==> config.mk <==
export PLATFORM = ihp-sg13g2
export DESIGN_NAME = sram_port_arbiter
export DESIGN_NICKNAME = d
export VERILOG_FILES = /design/src/rtl/sram_port_arbiter_pkg.sv /design/src/rtl/sram_rr_arb2.sv /design/src/rtl/sram_port_arbiter.sv
export SDC_FILE = /design/constraint.sdc
export NUM_CORES = 1
export LEC_CHECK = 0
export ABC_AREA = 1
export BUFFER_PORTS_ARGS = -buffer_cell sg13g2_buf_2
export CORE_MARGIN = 17
export CORE_UTILIZATION = 35
export CTS_CLUSTER_DIAMETER = 60
export DETAILED_ROUTE_END_ITERATION = 7
export GPL_ROUTABILITY_DRIVEN = 0
export GPL_TIMING_DRIVEN = 0
export PLACE_DENSITY = 0.56
export SLEW_MARGIN = 0
export SYNTH_ARGS = -nofsm -noshare
export SYNTH_HDL_FRONTEND = slang
export SYNTH_SLANG_ARGS = --single-unit
export TNS_END_PERCENT = 30
==> constraint.sdc <==
create_clock -name clk -period 2 [get_ports clk]
set_input_delay 0 -clock clk [delete_from_list [all_inputs] [get_ports clk]]
set_output_delay 0 -clock clk [all_outputs]
set_load 0.02 [all_outputs]
==> src/rtl/sram_port_arbiter_pkg.sv <==
// Shared constants for the two-port 16-bit SRAM arbiter: FSM encodings, SRAM geometry,
// and a helper that decides whether a 16-bit phase must run.
package sram_port_arbiter_pkg;

  localparam int SRAM_HALF_WIDTH = 16;
  localparam int SRAM_HALF_BIT   = 0;   // half-select is the SRAM address LSB

  localparam logic [1:0] ST_IDLE = 2'd0;
  localparam logic [1:0] ST_LO   = 2'd1;
  localparam logic [1:0] ST_HI   = 2'd2;
  localparam logic [1:0] ST_DONE = 2'd3;

  localparam logic PORT_I = 1'b0;
  localparam logic PORT_D = 1'b1;

  // Reads always run both halves; a write half with no enabled byte is skipped.
  function automatic logic half_active(input logic we, input logic [1:0] be_pair);
    return !we || (|be_pair);
  endfunction

endpackage

==> src/rtl/sram_rr_arb2.sv <==
// Two-requester round-robin arbiter. Bit 0 = instruction port, bit 1 = data port.
// The last-grant register only moves when the owner commits a grant via update.
module sram_rr_arb2
  import sram_port_arbiter_pkg::*;
(
  input  logic       clk,
  input  logic       rst,
  input  logic [1:0] req,
  input  logic       update,
  output logic [1:0] grant
);

  logic last_reg;

  // On a tie the port that was not served last wins.
  assign grant[0] = req[0] && (!req[1] || (last_reg == PORT_D));
  assign grant[1] = req[1] && (!req[0] || (last_reg == PORT_I));

  always_ff @(posedge clk) begin
    if (rst) begin
      last_reg <= PORT_D;
    end else if (update && (|grant)) begin
      last_reg <= grant[1];
    end
  end

endmodule

==> src/rtl/sram_port_arbiter.sv <==
// Shares one 16-bit async SRAM between the instruction-fetch and data ports; every 32-bit
// access becomes a low-half then high-half SRAM phase, each WAIT_CYCLES+1 cycles long.
module sram_port_arbiter
  import sram_port_arbiter_pkg::*;
#(
  parameter int DATA_WIDTH  = 32,
  parameter int ADDR_WIDTH  = 19,
  parameter int WAIT_CYCLES = 1
) (
  input  logic                       clk,
  input  logic                       rst,
  input  logic                       i_req,
  input  logic [ADDR_WIDTH-1:0]      i_addr,
  output logic [DATA_WIDTH-1:0]      i_rd_data,
  output logic                       i_ack,
  input  logic                       d_req,
  input  logic                       d_we,
  input  logic [ADDR_WIDTH-1:0]      d_addr,
  input  logic [3:0]                 d_be,
  input  logic [DATA_WIDTH-1:0]      d_wr_data,
  output logic [DATA_WIDTH-1:0]      d_rd_data,
  output logic                       d_ack,
  output logic [ADDR_WIDTH:0]        sram_addr,
  output logic                       sram_ce_n,
  output logic                       sram_oe_n,
  output logic                       sram_we_n,
  output logic                       sram_ub_n,
  output logic                       sram_lb_n,
  output logic [SRAM_HALF_WIDTH-1:0] sram_wr_data,
  output logic                       sram_dq_oe,
  input  logic [SRAM_HALF_WIDTH-1:0] sram_rd_data
);

  localparam logic [2:0] LAST_CNT = 3'(WAIT_CYCLES);

  logic [1:0]                 state_reg, state_next;
  logic [2:0]                 cnt_reg, cnt_next;
  logic                       port_reg, we_reg;
  logic [ADDR_WIDTH-1:0]      addr_reg;
  logic [3:0]                 be_reg;
  logic [DATA_WIDTH-1:0]      wr_data_reg;
  logic [SRAM_HALF_WIDTH-1:0] lo_data_reg;

  logic [1:0]            req, grant;
  logic                  start, phase_end, half_next;
  logic                  cur_port, cur_we, lo_act, hi_act;
  logic [ADDR_WIDTH-1:0] cur_addr;
  logic [3:0]            cur_be;
  logic [DATA_WIDTH-1:0] cur_wr_data;

  assign req       = {d_req, i_req};
  assign start     = (state_reg == ST_IDLE) && (|req);
  assign phase_end = (cnt_reg == LAST_CNT);

  sram_rr_arb2 u_arb (
    .clk    (clk),
    .rst    (rst),
    .req    (req),
    .update (start),
    .grant  (grant)
  );

  // In IDLE the access is taken straight from the winning port so the first phase's
  // strobes can be registered on the same edge that latches the request.
  always_comb begin
    cur_port    = port_reg;
    cur_we      = we_reg;
    cur_addr    = addr_reg;
    cur_be      = be_reg;
    cur_wr_data = wr_data_reg;
    if (state_reg == ST_IDLE) begin
      cur_port    = grant[1];
      cur_we      = grant[1] && d_we;
      cur_addr    = grant[1] ? d_addr : i_addr;
      cur_be      = grant[1] ? d_be : 4'hF;
      cur_wr_data = grant[1] ? d_wr_data : '0;
    end
    lo_act = half_active(cur_we, cur_be[1:0]);
    hi_act = half_active(cur_we, cur_be[3:2]);
  end

  always_comb begin
    state_next = state_reg;
    cnt_next   = cnt_reg;
    case (state_reg)
      ST_IDLE: begin
        if (start) begin
          cnt_next = '0;
          if (lo_act)      state_next = ST_LO;
          else if (hi_act) state_next = ST_HI;
          else             state_next = ST_DONE;
        end
      end
      ST_LO: begin
        if (phase_end) begin
          cnt_next   = '0;
          state_next = hi_act ? ST_HI : ST_DONE;
        end else begin
          cnt_next = cnt_reg + 3'd1;
        end
      end
      ST_HI: begin
        if (phase_end) state_next = ST_DONE;
        else           cnt_next   = cnt_reg + 3'd1;
      end
      default: state_next = ST_IDLE;
    endcase
    half_next = (state_next == ST_HI);
  end

  always_ff @(posedge clk) begin
    if (rst) begin
      state_reg    <= ST_IDLE;
      cnt_reg      <= '0;
      port_reg     <= PORT_I;
      we_reg       <= 1'b0;
      addr_reg     <= '0;
      be_reg       <= '0;
      wr_data_reg  <= '0;
      lo_data_reg  <= '0;
      i_rd_data    <= '0;
      d_rd_data    <= '0;
      i_ack        <= 1'b0;
      d_ack        <= 1'b0;
      sram_addr    <= '0;
      sram_ce_n    <= 1'b1;
      sram_oe_n    <= 1'b1;
      sram_we_n    <= 1'b1;
      sram_ub_n    <= 1'b1;
      sram_lb_n    <= 1'b1;
      sram_wr_data <= '0;
      sram_dq_oe   <= 1'b0;
    end else begin
      state_reg <= state_next;
      cnt_reg   <= cnt_next;
      i_ack     <= 1'b0;
      d_ack     <= 1'b0;

      if (start) begin
        port_reg    <= cur_port;
        we_reg      <= cur_we;
        addr_reg    <= cur_addr;
        be_reg      <= cur_be;
        wr_data_reg <= cur_wr_data;
      end

      if ((state_reg == ST_LO) && phase_end) lo_data_reg <= sram_rd_data;

      // The high half is sampled on the final HI cycle, the same edge that raises ack.
      if ((state_next == ST_DONE) && (state_reg != ST_DONE)) begin
        if (cur_port == PORT_D) d_ack <= 1'b1;
        else                    i_ack <= 1'b1;
        if (!cur_we) begin
          if (cur_port == PORT_D) d_rd_data <= {sram_rd_data, lo_data_reg};
          else                    i_rd_data <= {sram_rd_data, lo_data_reg};
        end
      end

      if ((state_next == ST_LO) || (state_next == ST_HI)) begin
        sram_addr <= {cur_addr, half_next};
        sram_ce_n <= 1'b0;
        if (cur_we) begin
          sram_oe_n    <= 1'b1;
          sram_dq_oe   <= 1'b1;
          sram_we_n    <= (cnt_next == LAST_CNT);
          sram_lb_n    <= !(half_next ? cur_be[2] : cur_be[0]);
          sram_ub_n    <= !(half_next ? cur_be[3] : cur_be[1]);
          sram_wr_data <= half_next ? cur_wr_data[DATA_WIDTH-1:SRAM_HALF_WIDTH]
                                    : cur_wr_data[SRAM_HALF_WIDTH-1:0];
        end else begin
          sram_oe_n  <= 1'b0;
          sram_dq_oe <= 1'b0;
          sram_we_n  <= 1'b1;
          sram_lb_n  <= 1'b0;
          sram_ub_n  <= 1'b0;
        end
      end else begin
        sram_ce_n  <= 1'b1;
        sram_oe_n  <= 1'b1;
        sram_we_n  <= 1'b1;
        sram_ub_n  <= 1'b1;
        sram_lb_n  <= 1'b1;
        sram_dq_oe <= 1'b0;
      end
    end
  end

endmodule

==> ihp-sg13g2_excerpts/config.mk <==
# From ihp-sg13g2/config.mk (excerpt)
# The design's config.mk overrides what is set with ?=.
export DONT_USE_CELLS += \
sg13g2_lgcp_1 \
sg13g2_sighold \
sg13g2_slgcp_1 \
sg13g2_dfrbp_2
export IO_PLACER_V ?= Metal2
export IO_PLACER_H ?= Metal3
export MIN_ROUTING_LAYER    ?= Metal2
export MAX_ROUTING_LAYER    ?= Metal5
==> ihp-sg13g2_excerpts/tech.lef <==
# From ihp-sg13g2/lef/sg13g2_tech.lef (excerpt)
LAYER Metal1
  TYPE ROUTING ;
  DIRECTION HORIZONTAL ;
  PITCH 0.42 ;
  WIDTH 0.16 ;
END Metal1
LAYER Metal2
  TYPE ROUTING ;
  DIRECTION VERTICAL ;
  PITCH 0.48 ;
  WIDTH 0.20 ;
END Metal2
LAYER Metal3
  TYPE ROUTING ;
  DIRECTION HORIZONTAL ;
  PITCH 0.42 ;
  WIDTH 0.20 ;
END Metal3
LAYER Metal4
  TYPE ROUTING ;
  DIRECTION VERTICAL ;
  PITCH 0.48 ;
  WIDTH 0.20 ;
END Metal4
LAYER Metal5
  TYPE ROUTING ;
  DIRECTION HORIZONTAL ;
  PITCH 0.42 ;
  WIDTH 0.20 ;
END Metal5
# From ihp-sg13g2/lef/sg13g2_stdcell.lef (excerpt)
SITE CoreSite
  CLASS CORE ;
  SIZE 0.48 BY 3.78 ;
END CoreSite
==> ihp-sg13g2_excerpts/setRC.tcl <==
# From ihp-sg13g2/setRC.tcl (excerpt)
# kohm/um and pF/um, for estimates until the routed wires are extracted.
set_layer_rc -layer Metal2 -resistance 2.53519E-03 -capacitance 1.69121E-04
set_layer_rc -layer Metal3 -resistance 1.54329E-03 -capacitance 1.82832E-04
set_layer_rc -layer Metal4 -resistance 6.31424E-04 -capacitance 1.66454E-04
set_layer_rc -layer Metal5 -resistance 6.84051E-04 -capacitance 8.57431E-05
set_wire_rc -signal -resistance 2.07259E-03 -capacitance 1.73072E-04
set_wire_rc -clock -resistance 2.48603E-03 -capacitance 1.44812E-04
==> ihp-sg13g2_excerpts/cells.lib <==
/* An excerpt, not the whole library; the values are those that the flow read. Cells: for some kinds
   of gate, the type with the most total area after synthesis of the first run. It also covers part
   of the worst setup path after synthesis of the first run. Some of that path's arcs have their
   delay table, with only the index points near the path's slews and loads. Other cells, attributes
   and tables are omitted. */
/* ihp-sg13g2/lib/sg13g2_stdcell_typ_1p20V_25C.lib */
library (sg13g2_stdcell_typ_1p20V_25C) {
  delay_model : table_lookup;
  capacitive_load_unit (1,pf);
  leakage_power_unit : "1pW";
  time_unit : "1ns";
  voltage_unit : "1V";
  nom_temperature : 25;
  nom_voltage : 1.2;
  operating_conditions (sg13g2_stdcell_typ_1p20V_25C) {
    process : 1;
    temperature : 25;
    voltage : 1.2;
  }
  lu_table_template (TIMING_DELAY_7x7ds1) {
    variable_1 : input_net_transition;
    variable_2 : total_output_net_capacitance;
  }
  cell (sg13g2_a21oi_1) {
    area : 9.072;
    cell_leakage_power : 114.477;
    pin (Y) {
      direction : "output";
      function : "!((A1*A2)+B1)";
      max_capacitance : 0.3;
    }
    pin (A1) {
      direction : "input";
      capacitance : 0.00301392;
    }
    pin (A2) {
      direction : "input";
      capacitance : 0.00304949;
    }
    pin (B1) {
      direction : "input";
      capacitance : 0.00287829;
    }
  }
  cell (sg13g2_buf_4) {
    area : 14.5152;
    pin (X) {
      direction : "output";
      function : "A";
      max_capacitance : 1.2;
      timing () {
        related_pin : "A";
        timing_sense : positive_unate;
        timing_type : combinational;
        cell_fall (TIMING_DELAY_7x7ds1) {
          index_1 ("0.0186, 0.0966, 0.174");
          index_2 ("0.001, 0.0936");
          values ( \
            "0.0624446, 0.126646", \
            "0.0998451, 0.165055", \
            "0.124525, 0.191821" \
          );
        }
      }
    }
    pin (A) {
      direction : "input";
      capacitance : 0.00370215;
    }
  }
  cell (sg13g2_dfrbpq_1) {
    area : 48.9888;
    cell_leakage_power : 510.516;
    pin (Q) {
      direction : "output";
      function : "IQ";
      max_capacitance : 0.3;
      timing () {
        related_pin : "CLK";
        timing_sense : non_unate;
        timing_type : rising_edge;
        cell_fall (TIMING_DELAY_7x7ds1) {
          index_1 ("0.0186, 0.0966");
          index_2 ("0.001, 0.0234");
          values ( \
            "0.154285, 0.209118", \
            "0.191894, 0.246853" \
          );
        }
      }
    }
    pin (CLK) {
      direction : "input";
      capacitance : 0.00276968;
    }
    pin (D) {
      direction : "input";
      capacitance : 0.00141962;
    }
    pin (RESET_B) {
      direction : "input";
      capacitance : 0.00508666;
    }
    ff (IQ,IQN) {
      clear : "RESET_B'";
      clocked_on : "CLK";
      next_state : "D";
    }
  }
  cell (sg13g2_nand2_1) {
    area : 7.2576;
    pin (Y) {
      direction : "output";
      function : "!(A*B)";
      max_capacitance : 0.3;
      timing () {
        related_pin : "A";
        timing_sense : negative_unate;
        timing_type : combinational;
        cell_rise (TIMING_DELAY_7x7ds1) {
          index_1 ("0.0186, 0.0966");
          index_2 ("0.001, 0.0234");
          values ( \
            "0.022718, 0.0868603", \
            "0.0437056, 0.129513" \
          );
        }
      }
    }
    pin (A) {
      direction : "input";
      capacitance : 0.00288593;
    }
    pin (B) {
      direction : "input";
      capacitance : 0.00297812;
    }
  }
  cell (sg13g2_nor2_1) {
    area : 7.2576;
    cell_leakage_power : 82.9235;
    pin (Y) {
      direction : "output";
      function : "!(A+B)";
      max_capacitance : 0.3;
    }
    pin (A) {
      direction : "input";
      capacitance : 0.00304068;
    }
    pin (B) {
      direction : "input";
      capacitance : 0.00291906;
    }
  }
  cell (sg13g2_nor3_2) {
    area : 16.3296;
    pin (Y) {
      direction : "output";
      function : "!(A+B+C)";
      max_capacitance : 0.6;
      timing () {
        related_pin : "B";
        timing_sense : negative_unate;
        timing_type : combinational;
        cell_rise (TIMING_DELAY_7x7ds1) {
          index_1 ("0.0186, 0.0966, 0.174");
          index_2 ("0.001, 0.0468");
          values ( \
            "0.0646975, 0.269395", \
            "0.0892436, 0.298488", \
            "0.103805, 0.324675" \
          );
        }
      }
    }
    pin (A) {
      direction : "input";
      capacitance : 0.00575969;
    }
    pin (B) {
      direction : "input";
      capacitance : 0.0057518;
    }
    pin (C) {
      direction : "input";
      capacitance : 0.00557185;
    }
  }
  cell (sg13g2_o21ai_1) {
    area : 9.072;
    cell_leakage_power : 126.64;
    pin (Y) {
      direction : "output";
      function : "!((A1+A2)*B1)";
      max_capacitance : 0.3;
    }
    pin (A1) {
      direction : "input";
      capacitance : 0.00337155;
    }
    pin (A2) {
      direction : "input";
      capacitance : 0.0033406;
    }
    pin (B1) {
      direction : "input";
      capacitance : 0.00320963;
    }
  }
}
### After elaboration in Yosys (flattened, before gate mapping)

Index checks and enable logic that the tools add are counted.

* register bits after elaboration: 187
* input bits: 95

* bitwise operators: 5
* muxes and demuxes: 27
* equal/unequal tests: 8
* reduce and logical (&&, ||, !) cells: 28
* $add $sub $neg: 1

Operators with widths (count)
* 32-bit 2-to-1 mux: 2
* 19-bit 2-to-1 mux: 2
* 16-bit 2-to-1 mux: 1
* 2-bit OR reduction: 6
* 1-bit 2-to-1 mux: 11
* 3-bit 2-to-1 mux: 3
* 3-bit case mux with 3 select lines: 1
* 2-bit 2-to-1 mux: 4
* 4-bit 2-to-1 mux: 2
* 1-bit logical AND: 7
* 2-bit equality test (second input constant): 3
* 3-bit by 1-bit equality test with 1-bit output (second input constant): 2
* 2-bit case mux with 3 select lines: 1
* 3-bit AND reduction: 2
* 1-bit zero test: 5
* 1-bit logical OR: 5
* 1-bit inverter: 5
* 2-bit by 1-bit equality test with 1-bit output (second input constant): 2
* 3-bit by 1-bit adder with 3-bit output (second input constant): 1
* 3-bit OR reduction: 1
* 2-bit zero test: 1
* 2-bit != test (second input constant): 1
* 2-bit AND reduction: 1

### Longest topological paths before layout

Gate-level depths: netlist of the first run.

* depth in word-level cells: 15
* depth in mapped cells: 16
* mapped depth without buffers: 14

### Cells and area by module

Synthesis of the first run repeated with hierarchy kept, for this count alone.

* cells, all modules: 1020
* area total of the unflattened synthesis: 16189.4 sq um

Modules (own cells, without submodules)
* sram_port_arbiter: area an instance 16053.4 sq um, instances 1, cells an instance 1008
* sram_rr_arb2: area an instance 136.1 sq um, instances 1, cells an instance 12

### Worst setup path after synthesis of the first run

No wires, ideal clock.

* path type: register -> register
* start: reg state_reg[0]
* end: reg sram_wr_data[6]
* clock period less this slack: 1534 ps
* cell stages (with the launch flop): 17
* buffers on the path: 3
* data arrival time: 1413 ps
* library setup time: 121 ps
* required time: 1879 ps
* setup slack: 466 ps
* path through: dfrbpq_1 nor2_2 inv_2 buf_4 nor3_2 nor2_1 nor2_2 nand3_1 nand2_1 nand3_1 nor2b_1 buf_2 buf_4 nand2b_1 nand2_1 nor2_1 nor2_1

* word-level cells in the longest chain between the ends: 11
* elaborated cells between the ends (all ways): 23
* classes of those cells: eq/ne (4); mux (10); reduce/logical (9)

RTL lines
* start, declared: RTL line sram_port_arbiter.sv:36 `logic [1:0] state_reg, state_next;`
* start signal, assigned: RTL line sram_port_arbiter.sv:134 `state_reg <= state_next;`
* 2-bit zero test: RTL line sram_port_arbiter.sv:52, sram_port_arbiter.sv:71, sram_port_arbiter.sv:85
* 4-bit 2-to-1 mux or 1-bit 2-to-1 mux (tied branches): RTL line sram_port_arbiter.sv:71 `if (state_reg == ST_IDLE) begin`
* 2-bit OR reduction or 1-bit zero test (tied branches): RTL line sram_port_arbiter_pkg.sv:18 `return !we || (|be_pair);`
* 1-bit logical OR: RTL line sram_port_arbiter_pkg.sv:18
* 1-bit 2-to-1 mux: RTL line sram_port_arbiter.sv:90, sram_port_arbiter.sv:97
* 2-bit 2-to-1 mux: RTL line sram_port_arbiter.sv:89 `if (lo_act) state_next = ST_LO;`
* 2-bit 2-to-1 mux: RTL line sram_port_arbiter.sv:87 `if (start) begin`
* 2-bit case mux with 3 select lines: RTL line sram_port_arbiter.sv:85 `case (state_reg)`
* 2-bit by 1-bit equality test with 1-bit output or 2-bit equality test (tied branches): RTL line sram_port_arbiter.sv:159, sram_port_arbiter.sv:108
* 1-bit logical OR: RTL line sram_port_arbiter.sv:159 `if ((state_next == ST_LO) || (state_next == ST_HI)) begin`
* 2-bit AND reduction (no source line)
* end signal, assigned: RTL line sram_port_arbiter.sv:168 `sram_wr_data <= half_next ? cur_wr_data[DATA_WIDTH-1:SRAM_HALF_WIDTH]`
* end, declared: RTL line sram_port_arbiter.sv:29 `output logic [SRAM_HALF_WIDTH-1:0] sram_wr_data,`

Parallel ways exist; a longest one is shown, timed or not.
A chain may end at the register's enable or synchronous reset.

### Worst setup path in the final report of the first run

* start: reg state_reg[0]
* end: reg d_rd_data[14]

* word-level cells in the longest chain between the ends: 11
* elaborated cells between the ends (all ways): 23
* classes of those cells: eq/ne (4); mux (9); bitwise (1); reduce/logical (9)

RTL lines
* 2-bit zero test: RTL line sram_port_arbiter.sv:52, sram_port_arbiter.sv:71, sram_port_arbiter.sv:85
* 4-bit 2-to-1 mux or 1-bit 2-to-1 mux (tied branches): RTL line sram_port_arbiter.sv:71
* 2-bit OR reduction or 1-bit zero test (tied branches): RTL line sram_port_arbiter_pkg.sv:18
* 1-bit logical OR: RTL line sram_port_arbiter_pkg.sv:18
* 1-bit 2-to-1 mux: RTL line sram_port_arbiter.sv:90, sram_port_arbiter.sv:97
* 2-bit 2-to-1 mux: RTL line sram_port_arbiter.sv:89
* 2-bit 2-to-1 mux: RTL line sram_port_arbiter.sv:87
* 2-bit case mux with 3 select lines: RTL line sram_port_arbiter.sv:85
* 2-bit equality test: RTL line sram_port_arbiter.sv:150 `if ((state_next == ST_DONE) && (state_reg != ST_DONE)) begin`
* 1-bit logical AND: RTL line sram_port_arbiter.sv:150
* 3-bit AND reduction (no source line) *
* end signal, assigned: RTL line sram_port_arbiter.sv:154 `if (cur_port == PORT_D) d_rd_data <= {sram_rd_data, lo_data_reg};`
* end, declared: RTL line sram_port_arbiter.sv:21 `output logic [DATA_WIDTH-1:0] d_rd_data,`

Every way passes the cells marked *; elsewhere a longest branch is shown, timed or not.

### Use of the excerpt's cells after synthesis of the first run

Instances and area
* dfrbpq_1: count 187, total area 9160.9 sq um
* nor2_1: count 203, total area 1473.3 sq um
* a21oi_1: count 85, total area 771.1 sq um
* o21ai_1: count 83, total area 753.0 sq um
* nand2_1: count 74, total area 537.1 sq um
* buf_4: count 7, total area 101.6 sq um
* nor3_2: count 1, total area 16.3 sq um
* types not in the excerpt (16): count 351, total area 2969.6 sq um
* total: count 991, total area 15782.9 sq um

### Slew, load and delay along the worst setup path after synthesis of the first run

No wires, ideal clock.

* path type: register -> register
* launch clock arrival: 0.0000 ns

Arcs
* dfrbpq_1: timing arc CLK->Q, transitions rise->fall, input transition 0.0000 ns, fanout 3, output load 0.0115 pF, arc delay 0.1710 ns, output arrival 0.1710 ns
* nor2_2: timing arc A->Y, transitions fall->rise, input transition 0.0446 ns, fanout 7, output load 0.0241 pF, arc delay 0.1185 ns, output arrival 0.2895 ns
* inv_2: timing arc A->Y, transitions rise->fall, input transition 0.1178 ns, fanout 3, output load 0.0122 pF, arc delay 0.0587 ns, output arrival 0.3482 ns
* buf_4: timing arc A->X, transitions fall->fall, input transition 0.0413 ns, fanout 10, output load 0.0295 pF, arc delay 0.0932 ns, output arrival 0.4413 ns
* nor3_2: timing arc B->Y, transitions fall->rise, input transition 0.0377 ns, fanout 2, output load 0.0060 pF, arc delay 0.0932 ns, output arrival 0.5346 ns
* nor2_1: timing arc B->Y, transitions rise->fall, input transition 0.0820 ns, fanout 2, output load 0.0087 pF, arc delay 0.0640 ns, output arrival 0.5986 ns
* nor2_2: timing arc A->Y, transitions fall->rise, input transition 0.0456 ns, fanout 2, output load 0.0058 pF, arc delay 0.0624 ns, output arrival 0.6610 ns
* nand3_1: timing arc A->Y, transitions rise->fall, input transition 0.0467 ns, fanout 1, output load 0.0028 pF, arc delay 0.0647 ns, output arrival 0.7257 ns
* nand2_1: timing arc A->Y, transitions fall->rise, input transition 0.0571 ns, fanout 2, output load 0.0058 pF, arc delay 0.0492 ns, output arrival 0.7749 ns
* nand3_1: timing arc A->Y, transitions rise->fall, input transition 0.0411 ns, fanout 5, output load 0.0166 pF, arc delay 0.1484 ns, output arrival 0.9232 ns
* nor2b_1: timing arc A->Y, transitions fall->rise, input transition 0.1588 ns, fanout 1, output load 0.0027 pF, arc delay 0.0802 ns, output arrival 1.0034 ns
* buf_2: timing arc A->X, transitions rise->rise, input transition 0.0664 ns, fanout 8, output load 0.0259 pF, arc delay 0.1174 ns, output arrival 1.1209 ns
* buf_4: timing arc A->X, transitions rise->rise, input transition 0.0645 ns, fanout 10, output load 0.0318 pF, arc delay 0.1208 ns, output arrival 1.2417 ns
* nand2b_1: timing arc B->Y, transitions rise->fall, input transition 0.0499 ns, fanout 1, output load 0.0029 pF, arc delay 0.0555 ns, output arrival 1.2971 ns
* nand2_1: timing arc B->Y, transitions fall->rise, input transition 0.0350 ns, fanout 1, output load 0.0030 pF, arc delay 0.0379 ns, output arrival 1.3350 ns
* nor2_1: timing arc B->Y, transitions rise->fall, input transition 0.0289 ns, fanout 1, output load 0.0031 pF, arc delay 0.0298 ns, output arrival 1.3648 ns
* nor2_1: timing arc A->Y, transitions fall->rise, input transition 0.0310 ns, fanout 1, output load 0.0014 pF, arc delay 0.0481 ns, output arrival 1.4130 ns

* data arrival time: 1.4130 ns
* required time: 1.8792 ns
* setup slack: 0.4663 ns

==> results.cfg, run 1 <==
[pwr]
sw_frac_of_total_pct = 20.6
p_clk_share_pct = 32.9
p_comb_share_pct = 15.3
power.leakage_nw = 1430
finalPower_mw = 10.9
power.switching_mw = 2.23
p_int_mw = 8.62
pwr-share-seq_pct = 51.7
p_per_area_nw_per_um2 = 460
ir_drop_mv = 6.08

[flow_run]
cap_violations = 0

[cts]
numCtsBuffers = 49
clockRootBuffer = buf_8
cts_tree = done
cts.path.max_buffers = 3
clk_pin_slew_ps = 30
cts_sinks = 187
clkLatencyLatePin_ps = 370
h-tree-depth = 5

[outcome]
outcome = complete, but fails checks
violations = max-fanout violations

[sta]
drv_fanout = 1
setup_viol_count_final = 0
drv_slew = 0
final_hold_viol_count = 0
tightest_slew_ps = 317
relSlewSlack_pct = 87.4
skew_ps = 6.32
timing.fmax_mhz = 516
final.min_clock_period_ps = 1940
rsz0062_at_grt = yes
fin_crit_sh_pct = 96.8

[grt]
grt_max_degree = 17
grt_first_pass_wirelength_mm = 64.5
grt_util_all_layers_pct = 9.27
antenna_found_initial = 0
grt_pass1_vias = 8916
grt-ovfl-total = 0

[detailed_routing]
dr_total_vias = 8646
vias_per_cell = 5.30
drtIter0Drc = 448
drc = 0
drt_wl_total_mm = 43.3
ant_nets = 0
drtPass1Iterations = 4
wire_per_inst_um = 26.5

[worst_setup_path]
arrival_ps = 2170
cp_slowest_stage_delay_ps = 190
worstPathMaxFanout = 8
crit_chain = nor2_2 > inv_2 > buf_8 > buf_16 > nor3_2 > nor2_2 > nor2_2 > nand3_1 > nand2_1 > nand3_1 > buf_4 > nand3_1 > buf_4 > buf_1 > buf_8 > nor2_1 > nor3_1
end_kind = flip-flop
required_ps = 2230
critical_path.startpoint_type = flip-flop
cp_slowest_cell = dfrbpq_2
path_class = flip-flop to flip-flop

[floorplan]
nWellTaps = 0
core-area_sq_um = 44000
initial_core_util_pct = 35.9
die-area_sq_um = 60700
die_width_um = 246
io_pins = 203
row_count = 55
fp.dieH_um = 246

[place]
placed_area_sq_um = 19500
io_buffers = 201
dp_hpwl_mm = 33.1

[final_layout]
area.sequential_sq_um = 9160
layout_common_cells = 219 x buf_2, 192 x nor2_1, 187 x tiehi
fin_area_sq_um = 23600
drive_above_1_share_pct = 22.1
num_antenna_cells = 0
syn_to_final_growth_pct = 49.5
final_common_cell = buf_2
nets = 1723
n_fill_cell = 2552
multiInputGateArea_sq_um = 5760

[logic_synthesis]
yosysSeqAreaShare_pct = 58.0
yosys-top-cells-area = dfrbpq_1 58%, nor2_1 9.3%, a21oi_1 4.9%, o21ai_1 4.8%, a22oi_1 4.3%
avgSynthCellArea_sq_um = 15.9
syn_area_sq_um = 15800
postSynthCellCount = 991
ys_warn_count = 1
synth_top_area_share_pct = 58.0
synth_top_area_cell = dfrbpq_1
synth-seq-cells = 187
synth.distinct_cells = 23

[min_path]
hp-class = input pin to flip-flop
==> synth_stat cells, drive strengths merged <==
cell      n
nand4     1
buf      77
tiehi     1
nand2    76
nand3    29
nor2b     3
and2      2
o21ai    83
nor2    207
dfrbpq  187
a221oi    3
inv      70
nor3     71
a21oi    86
nand2b   33
a22oi    62
==> per-layer routing <==
metal   vias to the layer above  global-route usage [%]  wire, um
Metal1                     4548                       -         -
Metal5                        -                       0        47
Metal2                     3924                    23.4     23700
Metal3                      164                    14.6     18700
Metal4                       10                  0.0572       835
==> logic make-up after synthesis <==
logic type / Yosys count / share of synthesized area, %
simple gates: 422 / 21.2
compound gates: 234 / 14.3
flops: 187 / 58.0
buf+inv: 147 / 6.43
other cells: 1 / 0.0460
==> power by group through the flow <==
stage / registers, mW / logic, mW / clock network (mW)
after floorplan: 5.73 / 0.636 / 0
after global placement: 5.65 / 1.20 / 0
after detailed placement: 5.66 / 1.29 / 0
after CTS: 5.61 / 1.49 / 3.62
after global routing: 5.64 / 1.83 / 3.79
final: 5.61 / 1.67 / 3.58
==> worst max-delay path, delay by kind of cell (launching register included) <==
family | cells | cell delay (ps)
buffers and inverters | 7 | 700
and+or+nand+nor | 10 | 910
DFF | 1 | 190
==> layout make-up <==
| type | count | area share (%) |
|---|---|---|
| clock buffer | 49 | 6.37 |
| timing repair buffer | 400 | 19.6 |
| multi-input combinational | 656 | 24.4 |
| tie | 187 | 5.75 |
| sequential | 187 | 38.8 |
| inverter | 70 | 1.66 |
| buffer | 77 | 3.28 |
| clock inverter | 5 | 0.115 |
==> path summary, 6_finish.rpt <==
path / start / to / slack [ps] / depth (start not counted)
worst min register to register: sram_addr[17] / sram_addr[17] / 290 / 2
worst max register to register: state_reg[0] / d_rd_data[14] / 60 / 17
worst min-delay path: d_req / be_reg[1] / 60 / 5
worst max-delay path: state_reg[0] / d_rd_data[14] / 60 / 17
==> timing repair <==
item | CTS | global route
setup buffers | 6 | 24
setup endpoints to repair | 104 | 98
pin swaps | 2 | 21
hold endpoints to repair | 126 | 0
gates resized for setup | 34 | 108
hold buffers | 96 | 0
==> through the flow <==
stage	instances	hold slack [ps]	setup slack (ps)	utilization [%]	setup TNS, ps
finish	1631	56.2	63.5	53.6	0
global route	1631	55.2	-64.2	53.6	-1440
CTS	1607	29.1	13.8	51.7	0
detailed placement	1451	201	-435	44.3	-28940
global placement	1378	200	7.39	43.1	0
floorplan	1177	123	466	-	0
Note: power is estimated with default switching activity, not from simulation.
==> run 2, diff against run 1 <==
--- a/config.mk
+++ b/config.mk
@@ -13,7 +13,7 @@
 export DETAILED_ROUTE_END_ITERATION = 7
 export GPL_ROUTABILITY_DRIVEN = 0
 export GPL_TIMING_DRIVEN = 0
-export PLACE_DENSITY = 0.56
+export PLACE_DENSITY = 0.67
 export SLEW_MARGIN = 0
 export SYNTH_ARGS = -nofsm -noshare
 export SYNTH_HDL_FRONTEND = slang
==> run 2 against run 1 <==
Critical path type unchanged. The run still ends with max-fanout violations unresolved. Routed wire length is 1.5% lower. Sequential share of layout area is 0.62 points higher. Total power is 0.87% lower.
==> results.cfg, run 2 (synthesis gave the netlist of run 1 again) <==
[pwr]
p_per_area_nw_per_um2 = 463
power.leakage_nw = 1460
ir_drop_mv = 13.9
finalPower_mw = 10.8

[detailed_routing]
ant_nets = 0
drtPass1Iterations = 4
drt-metal2-wl_mm = 22.9
dr_total_vias = 8680
wire_per_inst_um = 26.3
routed-wl-metal4_mm = 1.37
drt_wl_total_mm = 42.6
dr_wl_metal3_mm = 18.3
drtIter0Drc = 497
drc = 0
vias_per_cell = 5.36

[grt]
antenna_found_initial = 0
grt_first_pass_wirelength_mm = 63.9
grt_util_all_layers_pct = 9.13
grt_max_degree = 17
grt-ovfl-total = 0
grt_pass1_vias = 8911

[worst_setup_path]
path_class = flip-flop to flip-flop
crit_family = simple AND/OR/NAND/NOR gates
arrival_ps = 2150
crit_buf_inv = 9
worstPathMaxFanout = 8
cp_slowest_stage_delay_ps = 190
cp_slowest_cell = dfrbpq_2
required_ps = 2240
crit_top_cell = buf_4
end_kind = flip-flop
crit_chain = nor2_2 > inv_2 > buf_4 > buf_8 > nor3_2 > nor2_2 > nor2_2 > nand3_1 > nand2_2 > nand3_1 > buf_4 > buf_2 > nand3_1 > buf_4 > inv_4 > buf_2 > buf_4 > nor2_1 > nor3_1
critical_path.startpoint_type = flip-flop

[place]
dp_hpwl_mm = 32.8
dp.cells = 1451
placed_area_sq_um = 19500
place_ws_ps = -383
io_buffers = 201

[final_layout]
nets = 1711
num_antenna_cells = 0
multiInputGateArea_sq_um = 5710
fin_cells = 1619
n_fill_cell = 2480
drive_above_1_share_pct = 21.2
fin_area_sq_um = 23200
fin_util_pct = 52.8
layout_common_cells = 218 x buf_2, 198 x nor2_1, 187 x tiehi
syn_to_final_growth_pct = 47.1
area.sequential_sq_um = 9160
final_common_cell = buf_2

[sta]
setup_viol_count_final = 0
tns_ps = 0
worst_hold_slack_ps = 59.5
drv_slew = 0
fin_crit_sh_pct = 95.4
final.min_clock_period_ps = 1910
tightest_slew_ps = 309
drv_fanout = 1
worst_slack_ps = 92.1
final_hold_viol_count = 0
skew_ps = 4.76
timing.fmax_mhz = 524
relSlewSlack_pct = 87.7

[min_path]
hp-class = input pin to flip-flop

[floorplan]
die_width_um = 246
row_count = 55
fp.dieH_um = 246
die-area_sq_um = 60700
initial_core_util_pct = 35.9
core-area_sq_um = 44000
io_pins = 203
nWellTaps = 0

[cts]
h-tree-depth = 5
clkLatencyLatePin_ps = 370
cts_tree = done
cts.path.max_buffers = 3
clockRootBuffer = buf_8
clk_pin_slew_ps = 30
numCtsBuffers = 49
cts_sinks = 187

[flow_run]
cap_violations = 0

[outcome]
outcome = complete, but fails checks
violations = max-fanout violations
## run 2: cell type report
class / instances / area share, %
Timing Repair Buffer: 388 / 18.6
Clock buffer: 49 / 6.48
Tie cell: 187 / 5.84
Sequential cell: 187 / 39.5
Buffer: 77 / 3.23
Inverter: 70 / 1.70
Multi-Input combinational cell: 656 / 24.6
Clock inverter: 5 / 0.117
## run 2: path summary, 6_finish.rpt
kind | from | to | slack [ps] | cells past startpoint
worst max-delay path | state_reg[0] | i_rd_data[17] | 90 | 19
worst min-delay path | d_req | be_reg[1] | 60 | 5
worst max register to register | state_reg[0] | i_rd_data[17] | 90 | 19
worst min register to register | sram_addr[3] | sram_addr[3] | 290 | 2
## run 2: timing repair
| action | CTS | global route |
|---|---|---|
| endpoints found under the hold margin | 127 | 0 |
| pin swaps | 2 | 11 |
| setup endpoints to repair | 105 | 110 |
| hold buffers | 96 | 0 |
| setup buffers | 6 | 12 |
| resized for setup | 39 | 69 |
## run 2: worst min-delay path: stages
cell and delay, ps:
buf_2 80, nand2_1 70, nor2_2 70, nand2b_1 60, nor2b_1 90
## run 2: power by group
group,switching [mW],internal [mW],total (mW)
combinational,0.904,0.670,1.57
clock,1.19,2.38,3.57
sequential,0.115,5.50,5.62
## run 2: per-layer routing
metal | track usage, % | vias up | part of all wire (%)
Metal4 | 0.157 | 4 | 3.2
Metal2 | 23.0 | 3934 | 54
Metal3 | 14.3 | 210 | 43
Metal1 | - | 4532 | -
Metal5 | 0 | - | 0.049
